Note: the PDK is modified. The flow below ran on ASAP7 with modified .lib files, in which the cells' delays, pin capacitances and power were randomly rescaled. The results are therefore not those of the original ASAP7. The other PDK files (.lef, .gds, wire RC) are unchanged.

[config.mk]
export PLATFORM = asap7
export DESIGN_NAME = moving_average_n
export DESIGN_NICKNAME = d
export VERILOG_FILES = /design/src/rtl/moving_average_n_pkg.sv /design/src/rtl/moving_average_n_window.sv /design/src/rtl/moving_average_n.sv
export SDC_FILE = /design/constraint.sdc
export NUM_CORES = 1
export LEC_CHECK = 0
export BC_NLDM_LIB_FILES = /design/modified/asap7sc7p5t_AO_RVT_FF_nldm_211120.lib /design/modified/asap7sc7p5t_INVBUF_RVT_FF_nldm_220122.lib /design/modified/asap7sc7p5t_OA_RVT_FF_nldm_211120.lib /design/modified/asap7sc7p5t_SIMPLE_RVT_FF_nldm_211120.lib /design/modified/asap7sc7p5t_SEQ_RVT_FF_nldm_220123.lib
export BUFFER_PORTS_ARGS = -buffer_cell BUFx2_ASAP7_75t_R
export CORE_MARGIN = 1.5
export CORE_UTILIZATION = 45
export CORNER = BC
export CTS_CLUSTER_SIZE = 14
export DETAILED_ROUTE_END_ITERATION = 12
export PLACE_DENSITY_LB_ADDON = 0.3
export REMOVE_ABC_BUFFERS = 1
export SLEW_MARGIN = 20
export SYNTH_ARGS = -nofsm -noshare
export SYNTH_HDL_FRONTEND = slang
export SYNTH_SLANG_ARGS = --single-unit
[constraint.sdc]
# times in ps, capacitances in fF
create_clock -name clk -period 490 [get_ports clk]
set_clock_uncertainty 15 [all_clocks]
set_input_delay 73.5 -clock clk [delete_from_list [all_inputs] [get_ports clk]]
set_output_delay 73.5 -clock clk [all_outputs]
set_load 5 [all_outputs]
[src/rtl/moving_average_n_pkg.sv]
// Shared types and bit-vector conversion helpers for the moving-average filter.
// The types describe the default 8-bit / 4-tap configuration.
package moving_average_n_types;

  localparam int DEF_WIDTH = 8;
  localparam int DEF_DEPTH = 4;
  localparam int DEF_L     = $clog2(DEF_DEPTH);

  typedef logic signed [DEF_WIDTH-1:0]       sample_t;
  typedef sample_t     [DEF_DEPTH-1:0]       window_t;
  typedef logic signed [DEF_WIDTH+DEF_L-1:0] sum_t;

  function automatic logic [DEF_WIDTH-1:0] sample_to_lv(input sample_t s);
    return s;
  endfunction

  function automatic logic [DEF_DEPTH*DEF_WIDTH-1:0] window_to_lv(input window_t w);
    return w;
  endfunction

  function automatic logic [DEF_WIDTH+DEF_L-1:0] sum_to_lv(input sum_t s);
    return s;
  endfunction

endpackage

[src/rtl/moving_average_n_window.sv]
// Circular sample buffer with write pointer and saturating fill count.
// The slot about to be overwritten is presented combinationally as the evicted sample.
module moving_average_n_window
  import moving_average_n_types::*;
#(
  parameter int WIDTH = DEF_WIDTH,
  parameter int DEPTH = DEF_DEPTH,
  localparam int L    = $clog2(DEPTH)
) (
  input  logic                    clk,
  input  logic                    rst,
  input  logic                    push,
  input  logic                    clear,
  input  logic signed [WIDTH-1:0] data,
  output logic signed [WIDTH-1:0] oldest,
  output logic [L:0]              fill
);

  localparam logic [L:0] FULL = (L+1)'(DEPTH);

  logic [DEPTH-1:0][WIDTH-1:0] mem;
  logic [L-1:0]                wp;

  assign oldest = mem[wp];

  always_ff @(posedge clk or posedge rst) begin
    if (rst) begin
      mem  <= '0;
      wp   <= '0;
      fill <= '0;
    end else if (clear) begin
      mem  <= '0;
      wp   <= '0;
      fill <= '0;
    end else if (push) begin
      mem[wp] <= data;
      // DEPTH is a power of two, so the pointer wraps by natural overflow
      wp      <= wp + L'(1);
      if (fill != FULL) fill <= fill + (L+1)'(1);
    end
  end

endmodule

[src/rtl/moving_average_n.sv]
// Streaming moving-average filter: running sum of the last DEPTH samples,
// divided by DEPTH with floor or round-half-up, one cycle of latency.
module moving_average_n
  import moving_average_n_types::*;
#(
  parameter int WIDTH = DEF_WIDTH,
  parameter int DEPTH = DEF_DEPTH,
  parameter int ROUND = 0,
  localparam int L    = $clog2(DEPTH)
) (
  input  logic                      clk,
  input  logic                      rst,
  input  logic                      in_valid,
  input  logic signed [WIDTH-1:0]   in_data,
  input  logic                      clear,
  output logic                      out_valid,
  output logic signed [WIDTH-1:0]   out_data,
  output logic signed [WIDTH+L-1:0] out_sum,
  output logic                      window_full
);

  localparam int SW         = WIDTH + L;
  localparam int BIAS       = (ROUND != 0) ? (1 << (L - 1)) : 0;
  localparam logic [L:0] FULL = (L+1)'(DEPTH);

  logic signed [WIDTH-1:0] oldest;
  logic [L:0]              fill;
  logic signed [SW-1:0]    acc, acc_next, in_ext, old_ext;
  logic signed [SW:0]      rnd;
  logic                    accept;
  logic                    unused_rnd_bits;

  assign accept = in_valid & ~clear;

  moving_average_n_window #(
    .WIDTH (WIDTH),
    .DEPTH (DEPTH)
  ) u_window (
    .clk    (clk),
    .rst    (rst),
    .push   (accept),
    .clear  (clear),
    .data   (in_data),
    .oldest (oldest),
    .fill   (fill)
  );

  assign in_ext   = {{L{in_data[WIDTH-1]}}, in_data};
  assign old_ext  = {{L{oldest[WIDTH-1]}}, oldest};
  assign acc_next = acc + in_ext - old_ext;

  // One extra bit keeps the rounding bias from wrapping at the positive extreme
  assign rnd = {acc_next[SW-1], acc_next} + (SW+1)'(BIAS);
  assign unused_rnd_bits = ^{rnd[SW], rnd[L-1:0]};

  assign window_full = (fill == FULL);

  always_ff @(posedge clk or posedge rst) begin
    if (rst) begin
      acc       <= '0;
      out_valid <= 1'b0;
      out_data  <= '0;
      out_sum   <= '0;
    end else if (clear) begin
      acc       <= '0;
      out_valid <= 1'b0;
      out_data  <= '0;
      out_sum   <= '0;
    end else if (in_valid) begin
      acc       <= acc_next;
      out_valid <= 1'b1;
      out_data  <= rnd[SW-1:L];
      out_sum   <= acc_next;
    end else begin
      out_valid <= 1'b0;
    end
  end

endmodule

[asap7_excerpts/config.mk]
# Some lines of asap7/config.mk
# The design's config.mk overrides what is set with ?=.
export DONT_USE_CELLS          = *x1p*_ASAP7* *xp*_ASAP7*
export DONT_USE_CELLS          += SDF* ICG*
export MIN_ROUTING_LAYER       ?= M2
export MIN_CLK_ROUTING_LAYER   ?= M4
export MAX_ROUTING_LAYER       ?= M7
[asap7_excerpts/tech.lef]
# Some lines of asap7/lef/asap7_tech_1x_201209.lef
LAYER M1
  TYPE ROUTING ;
  DIRECTION VERTICAL ;
  PITCH 0.036 ;
  WIDTH 0.018 ;
END M1
LAYER M2
  TYPE ROUTING ;
  DIRECTION HORIZONTAL ;
  WIDTH 0.018 ;
  PITCH 0.045 0.036 ;
END M2
LAYER M3
  TYPE ROUTING ;
  DIRECTION VERTICAL ;
  PITCH 0.036 ;
  WIDTH 0.018 ;
END M3
LAYER M4
  TYPE ROUTING ;
  DIRECTION HORIZONTAL ;
  PITCH 0.048 ;
  WIDTH 0.024 ;
END M4
LAYER M5
  TYPE ROUTING ;
  DIRECTION VERTICAL ;
  PITCH 0.048 ;
  WIDTH 0.024 ;
END M5
LAYER M6
  TYPE ROUTING ;
  DIRECTION HORIZONTAL ;
  PITCH 0.064 ;
  WIDTH 0.032 ;
END M6
LAYER M7
  TYPE ROUTING ;
  DIRECTION VERTICAL ;
  PITCH 0.064 ;
  WIDTH 0.032 ;
  TYPE ROUTING ;
  DIRECTION VERTICAL ;
END M7
# Some lines of asap7/lef/asap7sc7p5t_28_R_1x_220121a.lef
SITE asap7sc7p5t
  CLASS CORE ;
  SIZE 0.054 BY 0.270 ;
END asap7sc7p5t
[asap7_excerpts/setRC.tcl]
# Some lines of asap7/setRC.tcl
# kohm/um and fF/um, for estimates until the routed wires are extracted.
set_layer_rc -layer M2 -resistance 4.62311E-02 -capacitance 1.84542E-01
set_layer_rc -layer M3 -resistance 3.63251E-02 -capacitance 1.53955E-01
set_layer_rc -layer M4 -resistance 2.03083E-02 -capacitance 1.89434E-01
set_layer_rc -layer M5 -resistance 1.93005E-02 -capacitance 1.71593E-01
set_layer_rc -layer M6 -resistance 1.18619E-02 -capacitance 1.76146E-01
set_layer_rc -layer M7 -resistance 1.25311E-02 -capacitance 1.47030E-01
set_wire_rc -signal -resistance 3.23151E-02 -capacitance 1.73323E-01
set_wire_rc -clock -resistance 5.13971E-02 -capacitance 1.44549E-01
[asap7_excerpts/modified/cells.lib]
/* modified .lib: these are not the original PDK's values */
/* An excerpt, not the whole library; the values are the modified ones that the flow read. Cells:
   for some kinds of gate, the type with the most total area after synthesis of the first run. Some
   cells of the worst setup path after layout of the first run are included. Some of that path's
   arcs have their delay table, with only the index points near the path's slews and loads. Of an
   arc's conditions, only those that set its delay on the path are kept. Further tables are
   examples, with their first few index points only. Units and nominal conditions, the same in each
   file, are given once. Other cells, attributes and tables are omitted. */
/* /design/modified/asap7sc7p5t_AO_RVT_FF_nldm_211120.lib (modified) */
library (asap7sc7p5t_AO_RVT_FF_nldm_211120) {
  delay_model : table_lookup;
  capacitive_load_unit (1,ff);
  leakage_power_unit : "1pW";
  time_unit : "1ps";
  voltage_unit : "1V";
  nom_voltage : 0.77;
  lu_table_template (delay_template_7x7_x1) {
    variable_1 : input_net_transition;
    variable_2 : total_output_net_capacitance;
  }
  cell (AO21x1_ASAP7_75t_R) {
    area : 0.08748;
    leakage_power () {
      value : 33.6262;
    }
    pin (Y) {
      direction : output;
      function : "(A1 * A2) + (B)";
      timing () {
        related_pin : "B";
        timing_sense : positive_unate;
        timing_type : combinational;
        when : "(!A1 * A2)";
        cell_rise (delay_template_7x7_x1) {
          index_1 ("10, 20");
          index_2 ("0.72, 1.44");
          values ( \
            "16.3279, 19.235", \
            "19.2556, 22.2228" \
          );
        }
      }
    }
    pin (A1) {
      direction : input;
      capacitance : 0.76261;
      rise_capacitance : 0.76261;
      fall_capacitance : 0.752264;
    }
    pin (A2) {
      direction : input;
      capacitance : 0.780033;
      rise_capacitance : 0.780033;
      fall_capacitance : 0.779821;
    }
    pin (B) {
      direction : input;
      capacitance : 0.780389;
      rise_capacitance : 0.770986;
      fall_capacitance : 0.780389;
    }
  }
}
/* /design/modified/asap7sc7p5t_INVBUF_RVT_FF_nldm_220122.lib (modified) */
library (asap7sc7p5t_INVBUF_RVT_FF_nldm_211120) {
  lu_table_template (delay_template_7x7_x1) {
    variable_1 : input_net_transition;
    variable_2 : total_output_net_capacitance;
  }
  cell (BUFx2_ASAP7_75t_R) {
    area : 0.0729;
    leakage_power () {
      value : 48.708;
    }
    pin (Y) {
      direction : output;
      function : "A";
    }
    pin (A) {
      direction : input;
      capacitance : 0.55396;
      rise_capacitance : 0.55396;
      fall_capacitance : 0.553638;
    }
  }
  cell (BUFx3_ASAP7_75t_R) {
    area : 0.08748;
    pin (Y) {
      direction : output;
      function : "A";
      timing () {
        related_pin : "A";
        timing_sense : positive_unate;
        timing_type : combinational;
        cell_fall (delay_template_7x7_x1) {
          index_1 ("40, 80");
          index_2 ("11.52, 23.04");
          values ( \
            "38.979, 50.4774", \
            "47.6497, 59.2365" \
          );
        }
      }
    }
    pin (A) {
      direction : input;
      capacitance : 0.665772;
      rise_capacitance : 0.665631;
      fall_capacitance : 0.665772;
    }
  }
  cell (INVx1_ASAP7_75t_R) {
    area : 0.04374;
    leakage_power () {
      value : 12.7203;
    }
    pin (Y) {
      direction : output;
      function : "!A";
    }
    pin (A) {
      direction : input;
      capacitance : 0.943528;
      rise_capacitance : 0.943476;
      fall_capacitance : 0.943528;
    }
  }
  cell (INVx2_ASAP7_75t_R) {
    area : 0.05832;
    pin (Y) {
      direction : output;
      function : "!A";
      timing () {
        related_pin : "A";
        timing_sense : negative_unate;
        timing_type : combinational;
        cell_rise (delay_template_7x7_x1) {
          index_1 ("20, 40");
          index_2 ("1.44, 2.88, 5.76, 11.52");
          values ( \
            "10.2411, 13.966, 19.6402, 29.1014", \
            "13.6127, 18.5394, 26.2385, 37.6258" \
          );
        }
      }
    }
    pin (A) {
      direction : input;
      capacitance : 1.82222;
      rise_capacitance : 1.8209;
      fall_capacitance : 1.82222;
    }
  }
}
/* /design/modified/asap7sc7p5t_OA_RVT_FF_nldm_211120.lib (modified) */
library (asap7sc7p5t_OA_RVT_FF_nldm_211120) {
  lu_table_template (delay_template_7x7_x1) {
    variable_1 : input_net_transition;
    variable_2 : total_output_net_capacitance;
  }
  power_lut_template (power_template_7x7_x1) {
    variable_1 : input_transition_time;
    variable_2 : total_output_net_capacitance;
  }
  cell (OA211x2_ASAP7_75t_R) {
    area : 0.11664;
    leakage_power () {
      value : 79.1064;
    }
    pin (Y) {
      direction : output;
      function : "(A1 * B * C) + (A2 * B * C)";
      timing () {
        related_pin : "B";
        timing_sense : positive_unate;
        timing_type : combinational;
        when : "(A1 * !A2 * C)";
        cell_rise (delay_template_7x7_x1) {
          index_1 ("10, 20, 40");
          index_2 ("1.44, 2.88");
          values ( \
            "28.7764, 32.7122", \
            "31.7015, 35.6379", \
            "36.2783, 40.2483" \
          );
        }
      }
      internal_power () {
        related_pin : "C";
        when : "(!A1 * A2 * B)";
        rise_power (power_template_7x7_x1) {
          index_1 ("5, 10");
          index_2 ("1.44, 2.88");
          values ( \
            "0.333782, 0.342508", \
            "0.330687, 0.339117" \
          );
        }
      }
    }
    pin (A1) {
      direction : input;
      capacitance : 0.757632;
      rise_capacitance : 0.751295;
      fall_capacitance : 0.757632;
    }
    pin (A2) {
      direction : input;
      capacitance : 0.798587;
      rise_capacitance : 0.798094;
      fall_capacitance : 0.798587;
    }
    pin (B) {
      direction : input;
      capacitance : 0.611824;
      rise_capacitance : 0.611824;
      fall_capacitance : 0.602407;
    }
    pin (C) {
      direction : input;
      capacitance : 0.626165;
      rise_capacitance : 0.626165;
      fall_capacitance : 0.614799;
    }
  }
}
/* /design/modified/asap7sc7p5t_SIMPLE_RVT_FF_nldm_211120.lib (modified) */
library (asap7sc7p5t_SIMPLE_RVT_FF_nldm_250407) {
  lu_table_template (delay_template_7x7) {
    variable_1 : input_net_transition;
    variable_2 : total_output_net_capacitance;
  }
  power_lut_template (power_template_7x7) {
    variable_1 : input_transition_time;
    variable_2 : total_output_net_capacitance;
  }
  cell (AND2x2_ASAP7_75t_R) {
    area : 0.08748;
    cell_leakage_power : 75.8533;
    leakage_power () {
      value : 75.8533;
    }
    pin (Y) {
      direction : output;
      function : "(A * B)";
    }
    pin (A) {
      direction : input;
      capacitance : 0.582493;
      rise_capacitance : 0.582493;
      fall_capacitance : 0.570863;
    }
    pin (B) {
      direction : input;
      capacitance : 0.594321;
      rise_capacitance : 0.593423;
      fall_capacitance : 0.594321;
    }
  }
  cell (AND3x1_ASAP7_75t_R) {
    area : 0.08748;
    pin (Y) {
      direction : output;
      function : "(A * B * C)";
      timing () {
        related_pin : "C";
        timing_sense : positive_unate;
        timing_type : combinational;
        cell_rise (delay_template_7x7) {
          index_1 ("10, 20");
          index_2 ("0.72, 1.44");
          values ( \
            "19.5844, 22.4447", \
            "20.9029, 23.7728" \
          );
        }
      }
    }
    pin (A) {
      direction : input;
      capacitance : 0.672922;
      rise_capacitance : 0.671995;
      fall_capacitance : 0.672922;
    }
    pin (B) {
      direction : input;
      capacitance : 0.63082;
      rise_capacitance : 0.63082;
      fall_capacitance : 0.619314;
    }
    pin (C) {
      direction : input;
      capacitance : 0.66478;
      rise_capacitance : 0.66478;
      fall_capacitance : 0.652482;
    }
  }
  cell (FAx1_ASAP7_75t_R) {
    area : 0.20412;
    cell_leakage_power : 79.9865;
    leakage_power () {
      value : 79.9865;
    }
    pin (CON) {
      direction : output;
      function : "(!A * !B) + (!A * !CI) + (!B * !CI)";
    }
    pin (SN) {
      direction : output;
      function : "(A * B * !CI) + (A * !B * CI) + (!A * B * CI) + (!A * !B * !CI)";
      timing () {
        related_pin : "CI";
        timing_sense : positive_unate;
        timing_type : combinational;
        when : "(A * !B)";
        cell_rise (delay_template_7x7) {
          index_1 ("20, 40");
          index_2 ("2.88, 5.76");
          values ( \
            "44.2664, 71.7675", \
            "48.8105, 76.5737" \
          );
        }
      }
    }
    pin (A) {
      direction : input;
      capacitance : 2.71756;
      rise_capacitance : 2.71756;
      fall_capacitance : 2.71506;
    }
    pin (B) {
      direction : input;
      capacitance : 2.98183;
      rise_capacitance : 2.97748;
      fall_capacitance : 2.98183;
    }
    pin (CI) {
      direction : input;
      capacitance : 2.19622;
      rise_capacitance : 2.19322;
      fall_capacitance : 2.19622;
    }
  }
  cell (NAND2x1_ASAP7_75t_R) {
    area : 0.08748;
    cell_leakage_power : 38.7021;
    leakage_power () {
      value : 38.7021;
    }
    pin (Y) {
      direction : output;
      function : "(!A) + (!B)";
      timing () {
        related_pin : "B";
        timing_sense : negative_unate;
        timing_type : combinational;
        cell_rise (delay_template_7x7) {
          index_1 ("40, 80");
          index_2 ("0.72, 1.44");
          values ( \
            "14.796, 18.8589", \
            "20.2571, 25.6068" \
          );
        }
      }
      internal_power () {
        related_pin : "B";
        rise_power (power_template_7x7) {
          index_1 ("5, 10, 20");
          index_2 ("0.72, 1.44, 2.88");
          values ( \
            "0.274532, 0.300152, 0.323594", \
            "0.250389, 0.272617, 0.298472", \
            "0.241854, 0.255152, 0.272991" \
          );
        }
      }
    }
    pin (A) {
      direction : input;
      capacitance : 1.18688;
      rise_capacitance : 1.18688;
      fall_capacitance : 1.14984;
    }
    pin (B) {
      direction : input;
      capacitance : 1.1886;
      rise_capacitance : 1.18683;
      fall_capacitance : 1.1886;
    }
  }
  cell (NOR2x1_ASAP7_75t_R) {
    area : 0.08748;
    cell_leakage_power : 18.3492;
    leakage_power () {
      value : 18.3492;
    }
    pin (Y) {
      direction : output;
      function : "(!A * !B)";
      timing () {
        related_pin : "A";
        timing_sense : negative_unate;
        timing_type : combinational;
        cell_fall (delay_template_7x7) {
          index_1 ("10, 20, 40");
          index_2 ("2.88, 5.76");
          values ( \
            "12.9162, 19.2912", \
            "15.8709, 22.285", \
            "20.5358, 28.1695" \
          );
        }
      }
    }
    pin (A) {
      direction : input;
      capacitance : 1.39448;
      rise_capacitance : 1.34752;
      fall_capacitance : 1.39448;
    }
    pin (B) {
      direction : input;
      capacitance : 1.41336;
      rise_capacitance : 1.41336;
      fall_capacitance : 1.41085;
    }
  }
  cell (OR2x2_ASAP7_75t_R) {
    area : 0.08748;
    cell_leakage_power : 41.6516;
    leakage_power () {
      value : 41.6516;
    }
    pin (Y) {
      direction : output;
      function : "(A) + (B)";
      timing () {
        related_pin : "A";
        timing_sense : positive_unate;
        timing_type : combinational;
        cell_rise (delay_template_7x7) {
          index_1 ("80, 160");
          index_2 ("1.44, 2.88, 5.76");
          values ( \
            "31.3241, 34.0743, 38.712", \
            "39.4147, 42.4055, 47.2283" \
          );
        }
      }
    }
    pin (A) {
      direction : input;
      capacitance : 0.665978;
      rise_capacitance : 0.651353;
      fall_capacitance : 0.665978;
    }
    pin (B) {
      direction : input;
      capacitance : 0.663569;
      rise_capacitance : 0.663569;
      fall_capacitance : 0.662906;
    }
  }
  cell (TIEHIx1_ASAP7_75t_R) {
    area : 0.04374;
    cell_leakage_power : 0.67458;
    leakage_power () {
      value : 0.67458;
    }
    pin (H) {
      direction : output;
      function : "1";
    }
  }
  cell (XNOR2x2_ASAP7_75t_R) {
    area : 0.16038;
    cell_leakage_power : 63.2897;
    leakage_power () {
      value : 63.2897;
    }
    pin (Y) {
      direction : output;
      function : "(A * B) + (!A * !B)";
      timing () {
        related_pin : "B";
        timing_sense : negative_unate;
        timing_type : combinational;
        when : "!A";
        cell_fall (delay_template_7x7) {
          index_1 ("5, 10, 20");
          index_2 ("1.44, 2.88");
          values ( \
            "24.8056, 27.4262", \
            "26.0177, 28.6332", \
            "27.9471, 30.5639" \
          );
        }
      }
    }
    pin (A) {
      direction : input;
      capacitance : 1.48267;
      rise_capacitance : 1.47389;
      fall_capacitance : 1.48267;
    }
    pin (B) {
      direction : input;
      capacitance : 1.38965;
      rise_capacitance : 1.38965;
      fall_capacitance : 1.25796;
    }
  }
}
/* /design/modified/asap7sc7p5t_SEQ_RVT_FF_nldm_220123.lib (modified) */
library (asap7sc7p5t_SEQ_RVT_FF_nldm_220123) {
  lu_table_template (delay_template_7x7) {
    variable_1 : input_net_transition;
    variable_2 : total_output_net_capacitance;
  }
  power_lut_template (passive_power_template_7x1) {
    variable_1 : input_transition_time;
  }
  cell (DFFASRHQNx1_ASAP7_75t_R) {
    area : 0.37908;
    leakage_power () {
      value : 135.376;
    }
    pin (QN) {
      direction : output;
      function : "IQN";
      timing () {
        related_pin : "CLK";
        timing_sense : non_unate;
        timing_type : rising_edge;
        cell_fall (delay_template_7x7) {
          index_1 ("40, 80");
          index_2 ("2.88, 5.76, 11.52, 23.04");
          values ( \
            "59.6556, 70.0654, 86.8508, 116.807", \
            "65.6084, 76.0134, 92.8167, 122.791" \
          );
        }
      }
    }
    pin (CLK) {
      direction : input;
      capacitance : 0.603782;
      rise_capacitance : 0.603782;
      fall_capacitance : 0.60355;
      internal_power () {
        when : "(!D * !RESETN * !SETN * !QN)";
        rise_power (passive_power_template_7x1) {
          index_1 ("5, 10");
          values ( \
            "0.51513, 0.507676" \
          );
        }
      }
    }
    pin (D) {
      direction : input;
      capacitance : 0.748115;
      rise_capacitance : 0.748115;
      fall_capacitance : 0.744613;
    }
    pin (RESETN) {
      direction : input;
      capacitance : 0.963491;
      rise_capacitance : 0.963491;
      fall_capacitance : 0.960364;
    }
    pin (SETN) {
      direction : input;
      capacitance : 1.39735;
      rise_capacitance : 1.39453;
      fall_capacitance : 1.39735;
    }
    ff (IQN,IQNN) {
      clear : "!SETN";
      clocked_on : "CLK";
      next_state : "!D";
      preset : "!RESETN";
    }
  }
}
(results with the modified .lib)
* Word-level counts from Yosys, hierarchy flattened
Index checks and enable logic that the tools add are counted.
** Storage, ports and cells
- Input bits :: 12
- Register bits :: 56
- RAM bits :: 0
- Memories kept :: 0
- Memory bits (read-only) :: 0
- Output and inout bits :: 20
- Latch bits :: 0
- Word-level logic and storage cells :: 42
** Cells by class
- Shift-type cells :: 0
- Magnitude comparators :: 2
- Reductions and logical operators :: 5
- Bitwise logic cells :: 2
- Add/subtract/negate cells :: 4
- Div/mod/pow operators :: 0
- Multiplexer cells :: 18
- $mul :: 0
- Equality and inequality tests :: 2
** Operator list (count)
- 32-bit 2-to-1 mux :: 2
- 32-bit bitwise mux :: 1
- 8-bit 2-to-1 mux :: 4
- 10-bit 2-to-1 mux :: 2
- 8-bit binary-select mux with 2-bit select :: 1
- 8-bit demux with 2-bit select :: 1
- 10-bit by 8-bit adder with 10-bit output :: 1
- 10-bit by 8-bit subtractor with 10-bit output :: 1
- 3-bit 2-to-1 mux :: 3
- 2-bit nonzero test :: 3
- 2-bit 2-to-1 mux :: 2
- 3-bit by 1-bit adder with 3-bit output (second input constant) :: 1
- 3-bit == test (second input constant) :: 1
- 2-bit by 3-bit less-than comparator with 1-bit output (second input constant) :: 1
- 3-bit inequality test (second input constant) :: 1
- 2-bit by 1-bit adder with 2-bit output (second input constant) :: 1
- 2-bit by 1-bit greater-or-equal comparator with 1-bit output (second input constant) :: 1
- 1-bit 2-to-1 mux :: 2
- 2-bit AND reduction :: 1
- 1-bit bitwise AND :: 1
- 1-bit logical AND :: 1
- 1-bit inverter :: 1

* Depth between registers and ports, before layout
Gate-level depths: netlist of the first run.
- Word-level depth :: 7
- Mapped depth :: 13
- Mapped depth without buffers :: 12

* Modules after synthesis
From an unflattened synthesis of the first run, not the netlist that was laid out.
** Unflattened totals
- Cells, all modules :: 383
- Area total of the unflattened synthesis :: 50.957 um^2
** By module, submodules not included
- moving_average_n_window :: area each 33.403 um^2, cells each 240, times used 1
- moving_average_n :: area each 17.554 um^2, cells each 143, times used 1

* Least setup slack after synthesis of the first run
Ideal clock, no wire load.
- Path type :: register to register
- Start :: register u_window.wp[0]
- End :: register out_data[4]
- Arrival time :: 450.8 ps
- Library setup time :: 16.3 ps
- Cell stages (with the launch flop) :: 14
- Path buffers :: 2
- Period minus slack after synthesis :: 482.2 ps
- Required time :: 458.7 ps
- Setup slack :: 7.8 ps
- Cell sequence :: DFFASRHQNx1 BUFx6f BUFx2 INVx1 OAI21x1 AO21x1 FAx1 FAx1 INVx1 MAJx2 AO221x1 NAND2x1 XNOR2x2 OA211x2
** On the way
- Longest elaborated chain between the ends :: 5
** RTL lines
- start: declaration :: RTL line moving_average_n_window.sv:22 : logic [L-1:0] wp;
- start signal: assignment :: RTL line moving_average_n_window.sv:38 : wp <= wp + L'(1);
- 8-bit binary-select mux with 2-bit select :: RTL line moving_average_n_window.sv:24 : assign oldest = mem[wp];
- 8-bit 2-to-1 mux (implied by the code) :: RTL line moving_average_n_window.sv:24
- 10-bit by 8-bit subtractor with 10-bit output :: RTL line moving_average_n.sv:50 : assign acc_next = acc + in_ext - old_ext;
- 8-bit 2-to-1 mux :: RTL line moving_average_n.sv:69 : end else if (in_valid) begin
- 8-bit 2-to-1 mux :: RTL line moving_average_n.sv:64 : end else if (clear) begin
- end signal: assignment :: RTL line moving_average_n.sv:72 : out_data <= rnd[SW-1:L];
- end: declaration :: RTL line moving_average_n.sv:17 : output logic signed [WIDTH-1:0] out_data,
No other way between the ends. The select of a mux whose other input is x is not followed.
A chain may end at the register's enable or synchronous reset.

* Worst setup path after layout of the first run
- Start :: register u_window.wp[0]
- End :: register out_data[6]
The elaborated chain is that of the path after synthesis.

* Cells and area after synthesis of the first run, for the excerpt's cell types
** Cells by type
- DFFASRHQNx1 :: count 48, area of all instances 18.196 um^2
- OA211x2 :: count 49, area of all instances 5.715 um^2
- NAND2x1 :: count 51, area of all instances 4.461 um^2
- BUFx2 :: count 26, area of all instances 1.895 um^2
- FAx1 :: count 9, area of all instances 1.837 um^2
- XNOR2x2 :: count 10, area of all instances 1.604 um^2
- INVx1 :: count 36, area of all instances 1.575 um^2
- OR2x2 :: count 16, area of all instances 1.400 um^2
- AO21x1 :: count 15, area of all instances 1.312 um^2
- AND2x2 :: count 11, area of all instances 0.962 um^2
- AND3x1 :: count 6, area of all instances 0.525 um^2
- BUFx3 :: count 4, area of all instances 0.350 um^2
- NOR2x1 :: count 3, area of all instances 0.262 um^2
- INVx2 :: count 4, area of all instances 0.233 um^2
- TIEHIx1 :: count 1, area of all instances 0.044 um^2
- other types (18) :: count 52, area of all instances 7.275 um^2
- total :: count 341, area of all instances 47.647 um^2

* Worst setup path after layout of the first run, arc by arc
With extracted wires. A load is pins plus wire; the timer also models wire resistance, so a delay can differ from the table's value at that load.
** Launch
- Path type :: register to register
- Clock arrival at the launching flip-flop :: 56.0 ps
** Arc by arc
- DFFASRHQNx1 :: arc CLK -> QN, edge in and out rise -> fall, wire delay to the input 0.0 ps, slew at the input 47.7 ps, fanout 7, output load 6.74 fF, cell delay 73.9 ps, output arrival 129.8 ps
- BUFx3 :: arc A -> Y, edge in and out fall -> fall, wire delay to the input 0.3 ps, slew at the input 50.3 ps, fanout 20, output load 20.70 fF, cell delay 45.9 ps, output arrival 176.0 ps
- NAND2x1 :: arc B -> Y, edge in and out fall -> rise, wire delay to the input 9.1 ps, slew at the input 59.7 ps, fanout 1, output load 0.71 fF, cell delay 17.4 ps, output arrival 202.5 ps
- OA211x2 :: arc B -> Y, edge in and out rise -> rise, wire delay to the input 0.1 ps, slew at the input 18.9 ps, fanout 1, output load 1.48 fF, cell delay 31.5 ps, output arrival 234.0 ps
- NOR2x1 :: arc A -> Y, edge in and out rise -> fall, wire delay to the input 0.1 ps, slew at the input 15.6 ps, fanout 2, output load 4.29 fF, cell delay 17.5 ps, output arrival 251.6 ps
- INVx2 :: arc A -> Y, edge in and out fall -> rise, wire delay to the input 0.4 ps, slew at the input 25.5 ps, fanout 2, output load 3.81 fF, cell delay 17.2 ps, output arrival 269.2 ps
- FAx1 :: arc CI -> SN, edge in and out rise -> rise, wire delay to the input 0.2 ps, slew at the input 21.9 ps, fanout 5, output load 5.61 fF, cell delay 69.9 ps, output arrival 339.3 ps
- OR2x2 :: arc A -> Y, edge in and out rise -> rise, wire delay to the input 0.5 ps, slew at the input 92.4 ps, fanout 3, output load 3.28 fF, cell delay 35.9 ps, output arrival 375.7 ps
- AND3x1 :: arc C -> Y, edge in and out rise -> rise, wire delay to the input 0.2 ps, slew at the input 16.5 ps, fanout 1, output load 0.83 fF, cell delay 20.9 ps, output arrival 396.8 ps
- AO21x1 :: arc B -> Y, edge in and out rise -> rise, wire delay to the input 0.1 ps, slew at the input 11.5 ps, fanout 1, output load 1.33 fF, cell delay 19.2 ps, output arrival 416.0 ps
- AO31x2 :: arc B -> Y, edge in and out rise -> rise, wire delay to the input 0.1 ps, slew at the input 17.3 ps, fanout 1, output load 1.76 fF, cell delay 29.5 ps, output arrival 445.6 ps
- XNOR2x2 :: arc B -> Y, edge in and out rise -> fall, wire delay to the input 0.3 ps, slew at the input 14.9 ps, fanout 1, output load 1.55 fF, cell delay 27.1 ps, output arrival 473.0 ps
- AOI21x1 :: arc A2 -> Y, edge in and out fall -> rise, wire delay to the input 0.2 ps, slew at the input 9.0 ps, fanout 1, output load 0.81 fF, cell delay 12.1 ps, output arrival 485.3 ps
** At the end point
- Arrival time :: 485.3 ps
- Required time :: 516.1 ps
- Setup slack :: 30.8 ps

(results with the modified .lib)
==> flow_summary.ini, run 1 <==
[floorplan]
start_util_pct = 46.5
die_height_um = 13.3
die_x_um = 13.3
row_count = 37
pin_count = 32
die_area_um2 = 177
core_area_um2 = 102

[worst_setup_path]
reg2regPathDepth = 12
regToRegSetupSlack_ps = 31
end_kind = register
critPathKind = register to register
cp-start-kind = register
crit_path_cell_trace = BUFx3 -> NAND2x1 -> OA211x2 -> NOR2x1 -> INVx2 -> FAx1 -> OR2x2 -> AND3x1 -> AO21x1 -> AO31x2 -> XNOR2x2 -> AOI21x1
cp_max_fo = 20
cp_slowest_cell = DFFASRHQNx1
required_ps = 516
slowest_delay_ps = 74
arrival_ps = 485

[clock_tree]
clockBufferDepth = 2
htree_num_levels = 2
hold_buffers = 0
path_clk_slew_ps = 48
ctsRootBufferMaster = BUFx2
cts_resized = 0
cts_made_buffers = 5
insertion_delay_ps = 57
clock-sinks = 48
cts_tree = done
postCtsSetupBuffers = 0

[finish]
syn_to_final_growth_pct = 10.6
num-nets-final = 420
sequential_cell_area_um2 = 18.2
antenna_cells = 0
multi_input_area_um2 = 24.9
fillers = 577
stdcell_area_um2 = 52.7
drive_gt1_share_pct = 39.0

[detailed_routing]
drc = 0
drt-pass1-iter-count = 2
wl_per_cell_um = 1.88
via_per_inst = 6.75
ant_nets = 0
vias = 3199
wl_um = 891
drt_iter0_drc = 74

[placed_design]
place_ws_ps = 46.3
io_buffers = 31
dpl_cell_area_um2 = 52.0
gp_congestion = 0.524
hpwl_um = 627

[logic_synthesis]
ys_warn_count = 1
syn_area_um2 = 47.6
yosys.area.top_type = DFFASRHQNx1
synthFlopType = DFFASRHQNx1
post-synth-top-count-cell = NAND2x1
yosysTopAreaCellShare_pct = 38.2
synth_cells = 341
ys_ff_latch = 48
synth.area.top_cells = DFFASRHQNx1 38%, OA211x2 12%, NAND2x1 9.4%, BUFx2 4.0%, FAx1 3.9%
syn_avg_cell_area_um2 = 0.140
yosys-top-cells-count = 51 x NAND2x1, 49 x OA211x2, 48 x DFFASRHQNx1
ys_types = 33
postSynth.asyncResetShare_pct = 100
yosysSeqAreaShare_pct = 38.2

[worst_hold_path]
holdPathStages = 2
hold_class = input pin to register

[power_and_ir_drop]
power_leakage_nw = 15.5
powerDensity_nw_per_um2 = 13700
ir_worst_vdd_v = 0.00598

[timing]
hold_viol = 0
rsz0062_at_grt = no
setup_viol = 0
max_freq_ghz = 2.18
tns_ps = 0
setup_ws_ps = 30.8
maxSlewViolCount = 0
worst_slew_pin_slew_ps = 235
min_period_ps = 459
slew_headroom_pct = 26.5
fin_crit_sh_pct = 93.7

[global_routing]
grt_pass1_vias = 2828
track_usage_pct = 6.07
grt-ovfl-total = 0
grt_pass1_wl_um = 1420
grt_max_degree = 49

[job]
cap_violations = 0

[run_status]
status = completed
==> worst paths after layout <==
path / start / endpoint
setup / recovery: u_window.wp[0]$_DFFE_PP0P_ / out_data[6]$_DFFE_PP0P_
hold / removal: clear / u_window.fill[1]$_DFFE_PP0P_
setup reg to reg: u_window.wp[0]$_DFFE_PP0P_ / out_data[6]$_DFFE_PP0P_
hold reg to reg: out_data[6]$_DFFE_PP0P_ / out_data[6]$_DFFE_PP0P_
max in group asynchronous: rst / u_window.mem[1]$_DFFE_PP0P_
min in group asynchronous: rst / out_valid$_DFF_PP0_
==> critical path, delay by kind of cell, from the launching register on <==
family | cells | cell delay (ps)
AND/OR/NAND/NOR | 4 | 92
buffers and inverters | 2 | 63
adder cells (fa/ha/maj) | 1 | 70
XOR/XNOR | 1 | 27
flip-flops | 1 | 74
AO/OA/AOI/OAI | 4 | 92
==> power by group <==
part,switching (mW),total (mW),internal [mW],leakage (nW)
logic,0.203,0.428,0.225,11.7
registers,0.0223,0.203,0.181,3.56
clock network,0.0550,0.0892,0.0341,0.257
==> metrics by stage <==
stage | util [%] | hold WS (ps) | cells | power (mW)
floorplan | - | 46.2 | 355 | 0.582
global placement | 50.7 | 47.9 | 466 | 0.633
detailed placement | 50.7 | 47.9 | 466 | 0.636
CTS | 51.4 | 19.4 | 474 | 0.723
global route | 51.4 | 17.6 | 474 | 0.741
finish | 51.4 | 20.0 | 474 | 0.720
==> cell type report <==
type,count,share of cell area (%)
clock buffer,7,1.16
clock inverter,1,0.138
inverter,40,3.46
multi-input combinational,219,47.3
sequential,48,34.5
tap,74,4.10
tie,48,3.98
timing repair buffer,37,5.29
==> sequential cells by signal, indices dropped and copies added (netlist names) <==
| signal | flops |
|---|---|
| out_valid | 1 |
| u_window.mem | 32 |
| u_window.wp | 2 |
| acc | 3 |
| out_data | 7 |
| u_window.fill | 3 |
==> kinds of logic after synthesis <==
logic type | synth area share, %
adders and majority gates | 5.23
and+or+nand+nor | 18.9
AOI/OAI and AO/OA | 22.2
other | 0.0918
DFF | 38.2
buffers and inverters | 9.36
xor gates and xnor gates | 6.06
==> per-layer routing <==
metal	GRT usage (%)	routed length, µm	up-vias	share of wire [%]
M7	0	0	-	0
M6	0	0	0	0
M5	1.44	21	0	2.4
M4	1.31	66	16	7.4
M3	11.4	426	150	48
M2	15.6	377	1861	42
M1	-	-	1172	-
==> layout by cell type (no fill, tap or decap), drive strengths merged <==
cell       count
XNOR2         10
AO211          2
OR2           16
AND4           1
XOR2           8
AO31           1
OR4            1
NAND2         53
TIEHI         48
FA             9
AOI211         4
AOI21          7
NOR3           1
MAJ            5
OR3            3
OAI21          6
AO21          15
AND2          11
INV           41
NOR2           3
BUF           44
AND3           6
DFFASRHQN     48
OA21           2
NAND3          3
OA211         49
AO32           1
AO221          2
No activity file was read; power rests on OpenSTA's default activity.
==> inputs of run 2 (changes only) <==
==> constraint.sdc (replaced) <==
# times in ps, capacitances in fF
create_clock -name clk -period 490 [get_ports clk]
set_clock_uncertainty 15 [all_clocks]
set_input_delay 24.5 -clock clk [delete_from_list [all_inputs] [get_ports clk]]
set_output_delay 24.5 -clock clk [all_outputs]
set_load 5 [all_outputs]
(results with the modified .lib)
==> run 2 against run 1 <==
Effect of this change: the flow now finishes with violations (hold timing); cell area up 3.3%; critical path depth fell by 2; maximum frequency is 0.26% lower; clock-buffer cell count is 1 higher; flip-flop and latch count unchanged; global-route usage is 0.15 points higher; critical path type unchanged.
==> flow_summary.ini, run 2 (synthesis results as in run 1) <==
[timing]
slew_headroom_pct = 24.7
hold_viol = 4
whs_ps = -2.72
min_period_ps = 460
rsz0062_at_grt = no
setup_viol = 0
maxSlewViolCount = 0
tns_ps = 0
max_freq_ghz = 2.17
worst_slew_pin_slew_ps = 241
fin_crit_sh_pct = 94.0

[detailed_routing]
via_per_inst = 6.64
vias = 3273
ant_nets = 0
wl_per_cell_um = 1.82
drc = 0
drt-pass1-iter-count = 4
wl_um = 895
drt_iter0_drc = 62

[clock_tree]
ctsRootBufferMaster = BUFx2
clockBufferDepth = 2
clock-sinks = 48
cts_tree = done
cts_made_buffers = 5
cts_resized = 0
htree_num_levels = 2
path_clk_slew_ps = 47
insertion_delay_ps = 55

[placed_design]
gp_congestion = 0.534
place_inst = 465
hpwl_um = 620
io_buffers = 31

[finish]
num-nets-final = 439
antenna_cells = 0
final_cells = 493
syn_to_final_growth_pct = 14.2
largestRegisters = u_window.mem (32), out_data (7)
drive_gt1_share_pct = 41.8
largest_register = u_window.mem
largest_reg_flops = 32
mostFrequentLayoutCell = BUFx2
fillers = 567
final_cell_mix = 56 x BUFx2, 51 x NAND2x1, 49 x OA211x2

[global_routing]
grt_max_degree = 49
track_usage_pct = 6.22
grt_pass1_vias = 2913
grt_use_m4_pct = 1.29
grt_use_m2_pct = 15.9
grt_pass1_wl_um = 1470
use_m3_pct = 11.8
grt_busiest_layer = M2
grt-ovfl-total = 0

[power_and_ir_drop]
ir_worst_vdd_v = 0.00692
intPower_uw = 468
p_sw_uw = 281
switching_share_pct = 37.5
p_comb_share_pct = 57.5
power_leakage_nw = 16.2
powerDensity_nw_per_um2 = 13800
pwr-share-clk_pct = 15.3
pwr-share-seq_pct = 27.2

[floorplan]
start_util_pct = 46.5
pin_count = 32
row_count = 37
die_height_um = 13.3
die_area_um2 = 177
core_area_um2 = 102
die_x_um = 13.3

[worst_setup_path]
required_ps = 515
end_kind = register
critPathKind = register to register
reg2regPathDepth = 10
cp-start-kind = register
arrival_ps = 486
cp_max_fo = 12

[job]
cap_violations = 0

[worst_hold_path]
hold_class = input pin to asynchronous set/reset pin

[run_status]
failed_checks = hold timing
status = finished with violations
-- run 2: area by class of cell --
class	instances	area, µm²	area share (%)
multi-input cells	219	24.9	45.8
repair buffers	56	4.21	7.74
tie cells	48	2.10	3.86
flip-flops and latches	48	18.2	33.4
clock buffers	8	0.977	1.80
inverters	40	1.82	3.35
well taps	74	2.16	3.97
-- run 2: path summary, 6_finish.rpt --
kind                                       startpoint                           end  slack [ps]
max reg2reg                u_window.wp[0]$_DFFE_PP0P_       out_data[1]$_DFFE_PP0P_          30
min                                               rst  u_window.fill[0]$_DFFE_PP0P_          -3
min reg2reg                        acc[9]$_DFFE_PP0P_            acc[9]$_DFFE_PP0P_          48
min in group clk                             in_valid       out_data[6]$_DFFE_PP0P_           5
max in group asynchronous                         rst   u_window.mem[2]$_DFFE_PP0P_         402
max                        u_window.wp[0]$_DFFE_PP0P_       out_data[1]$_DFFE_PP0P_          30
-- run 2: repair_timing --
action	CTS	global route
hold endpoints to repair	39	11
hold buffers	17	3
setup endpoints to repair	0	0
setup buffers	0	0
-- run 2: worst max-delay path, stage by stage (launching register included) --
cell and delay [ps]:
DFFASRHQNx1 88, INVx1 41, OAI21x1 16, AO21x1 30, FAx1 71, OR2x2 39, OA211x2 43, AOI21x1 25
NAND2x2 21, XOR2x2 29, OA211x2 25
-- run 2: power by group through the flow --
| stage | Clock (mW) | Sequential, mW | Combinational [mW] |
|---|---|---|---|
| CTS | 0.116 | 0.204 | 0.431 |
| floorplan | 0 | 0.207 | 0.375 |
| finish | 0.115 | 0.203 | 0.431 |
| global route | 0.121 | 0.205 | 0.446 |
| detailed placement | 0 | 0.208 | 0.427 |
| global placement | 0 | 0.208 | 0.425 |
-- run 2: routing by layer --
layer	routed length [µm]	share of wire, %
M2	379	42
M3	430	48
M4	66	7.4
M5	20	2.2
M6	0	0
M7	0	0
-- run 2: metrics by stage --
| step | instance area, µm² | setup slack [ps] | util (%) | power (mW) | hold WS, ps |
|---|---|---|---|---|---|
| finish | 54.4 | 29.6 | 53.1 | 0.749 | -2.72 |
| floorplan | 47.0 | -51.0 | - | 0.582 | 4.09 |
| global placement | 52.0 | 45.3 | 50.7 | 0.633 | 37.9 |
| global route | 54.4 | 16.9 | 53.1 | 0.772 | 3.82 |
| CTS | 54.2 | 29.1 | 52.9 | 0.751 | 0.354 |
| detailed placement | 52.0 | 39.0 | 50.7 | 0.635 | 37.6 |
==> inputs of run 3 (changes only) <==
- CORE_UTILIZATION: 45 -> 40
(results with the modified .lib)
==> run 3 against run 2 <==
Effect of this change: the run now ends clean; critical path depth is 1 higher; critical path type unchanged; maximum frequency up 3.0%; hold slack better by 2.9 ps; largest cell class unchanged; sequential share of layout area rose by 0.32 points; combinational power about the same; highest routed layer unchanged; die area grew 9.6%; first-iteration DRC count up 8.1%; clock power increased by 16%; core utilization fell by 5.9 points.
==> flow_summary.ini, run 3 (synthesis results as in run 1) <==
[clock_tree]
clockBufferDepth = 2
path_clk_slew_ps = 33
clock-sinks = 48
cts_tree = done
ctsRootBufferMaster = BUFx4
insertion_delay_ps = 59
cts_made_buffers = 5
htree_num_levels = 2

[detailed_routing]
vias = 3195
via_per_inst = 6.57
drt-pass1-iter-count = 3
drt_iter0_drc = 67
m2_length_um = 390
dr_wl_m3_um = 450
wl_m4_um = 55
wl_per_cell_um = 1.90
ant_nets = 0
drc = 0
top_layer_used = M5
wl_um = 922

[finish]
sequential_cell_area_um2 = 18.2
antenna_cells = 0
num-nets-final = 429
largest_reg_flops = 32
final_cells = 486
final_cell_mix = 51 x NAND2x1, 49 x OA211x2, 48 x DFFASRHQNx1, 48 x TIEHIx1, 42 x BUFx2
fillers = 580
largest_register = u_window.mem
multi_input_area_um2 = 24.9
drive_gt1_share_pct = 40.2
syn_to_final_growth_pct = 13.1
stdcell_area_um2 = 53.9
mostFrequentLayoutCell = NAND2x1
largestRegisters = u_window.mem (32), out_data (7)
fin_util_pct = 47.2

[power_and_ir_drop]
ir_worst_vdd_v = 0.00674
power_leakage_nw = 16.1
powerDensity_nw_per_um2 = 14200

[floorplan]
die_height_um = 13.9
start_util_pct = 41.7
row_count = 39
core_area_um2 = 114
pin_count = 32
die_x_um = 13.9
die_area_um2 = 194

[timing]
tns_ps = 0
max_freq_ghz = 2.24
slew_headroom_pct = 27.7
maxSlewViolCount = 0
worst_slew_pin_slew_ps = 231
fin_crit_sh_pct = 91.2
min_period_ps = 447
rsz0062_at_grt = no
setup_viol = 0
hold_viol = 0

[placed_design]
hpwl_um = 642
dpl_cell_area_um2 = 51.9
io_buffers = 31
gp_congestion = 0.513
place_inst = 468

[global_routing]
grt_max_degree = 49
track_usage_pct = 5.88
grt-ovfl-total = 0
grt_pass1_vias = 3019
grt_pass1_wl_um = 1510

[worst_setup_path]
critPathBufInv = 1
cp_common_cell = OA211x2
slowest_delay_ps = 72
end_kind = register
crit_start = u_window.wp[0]$_DFFE_PP0P_
reg2reg_from = u_window.wp[0]$_DFFE_PP0P_
crit_family = compound AO/OA/AOI/OAI gates
critPathKind = register to register
cp_max_fo = 9
cp-start-kind = register
cp_slowest_cell = FAx1
arrival_ps = 475
crit_path_cell_trace = BUFx3 -> NAND2x1 -> OA211x2 -> AO21x1 -> FAx1 -> OR2x2 -> OA211x2 -> AOI21x1 -> NAND2x2 -> XOR2x2 -> OA211x2
required_ps = 518

[run_status]
status = completed

[job]
cap_violations = 0

[worst_hold_path]
hold_class = input pin to register
worstHoldStart = in_data[1]
## run 3: area by class of cell
cell class	instances	area share (%)
Tap cell	78	4.22
Inverter	40	3.38
Timing Repair Buffer	46	6.33
Multi-Input combinational cell	219	46.3
Sequential cell	48	33.8
Clock buffer	7	2.14
Tie cell	48	3.90
## run 3: worst min-delay path, cell delays in order
cell	delay [ps]
BUFx2	13
BUFx2	21
OA211x2	32
## run 3: worst paths after layout
| path | to | slack, ps | cells past startpoint |
|---|---|---|---|
| worst max register to register | out_data[1]$_DFFE_PP0P_ | 43 | 11 |
| min in group asynchronous | out_valid$_DFF_PP0_ | 5 | 2 |
| worst max-delay path | out_data[1]$_DFFE_PP0P_ | 43 | 11 |
| max in group asynchronous | u_window.mem[18]$_DFFE_PP0P_ | 410 | 2 |
| worst min register to register | out_data[6]$_DFFE_PP0P_ | 49 | 2 |
| worst min-delay path | u_window.mem[25]$_DFFE_PP0P_ | 0.2 | 3 |
## run 3: through the flow
step                      hold WS (ps)  worst slack, ps  power, mW
after global placement            38.5             53.4      0.633
after detailed placement          39.5             49.2      0.635
after CTS                        0.567             43.2      0.768
after global routing           0.00647             30.9      0.786
final                            0.198             43.2      0.764
after floorplan                   4.09            -51.0      0.582
## run 3: per-layer routing
layer | global-route usage, % | vias up
M7 | 0 | -
M6 | 0 | 0
M5 | 1.63 | 0
M4 | 1.10 | 19
M3 | 11.7 | 137
M2 | 14.2 | 1851
M1 | - | 1188
## run 3: power breakdown
group          switching, mW  total (mW)  internal [mW]
clock                 0.0562       0.133         0.0768
combinational          0.203       0.429          0.226
sequential            0.0215       0.202          0.180
## run 3: what timing repair did
| action | 4_1_cts | 5_1_grt |
|---|---|---|
| setup buffers | 0 | 0 |
| setup endpoints to repair | 0 | 0 |
| hold endpoints to repair | 36 | 0 |
| resized for setup | 0 | 0 |
| hold buffers | 11 | 0 |
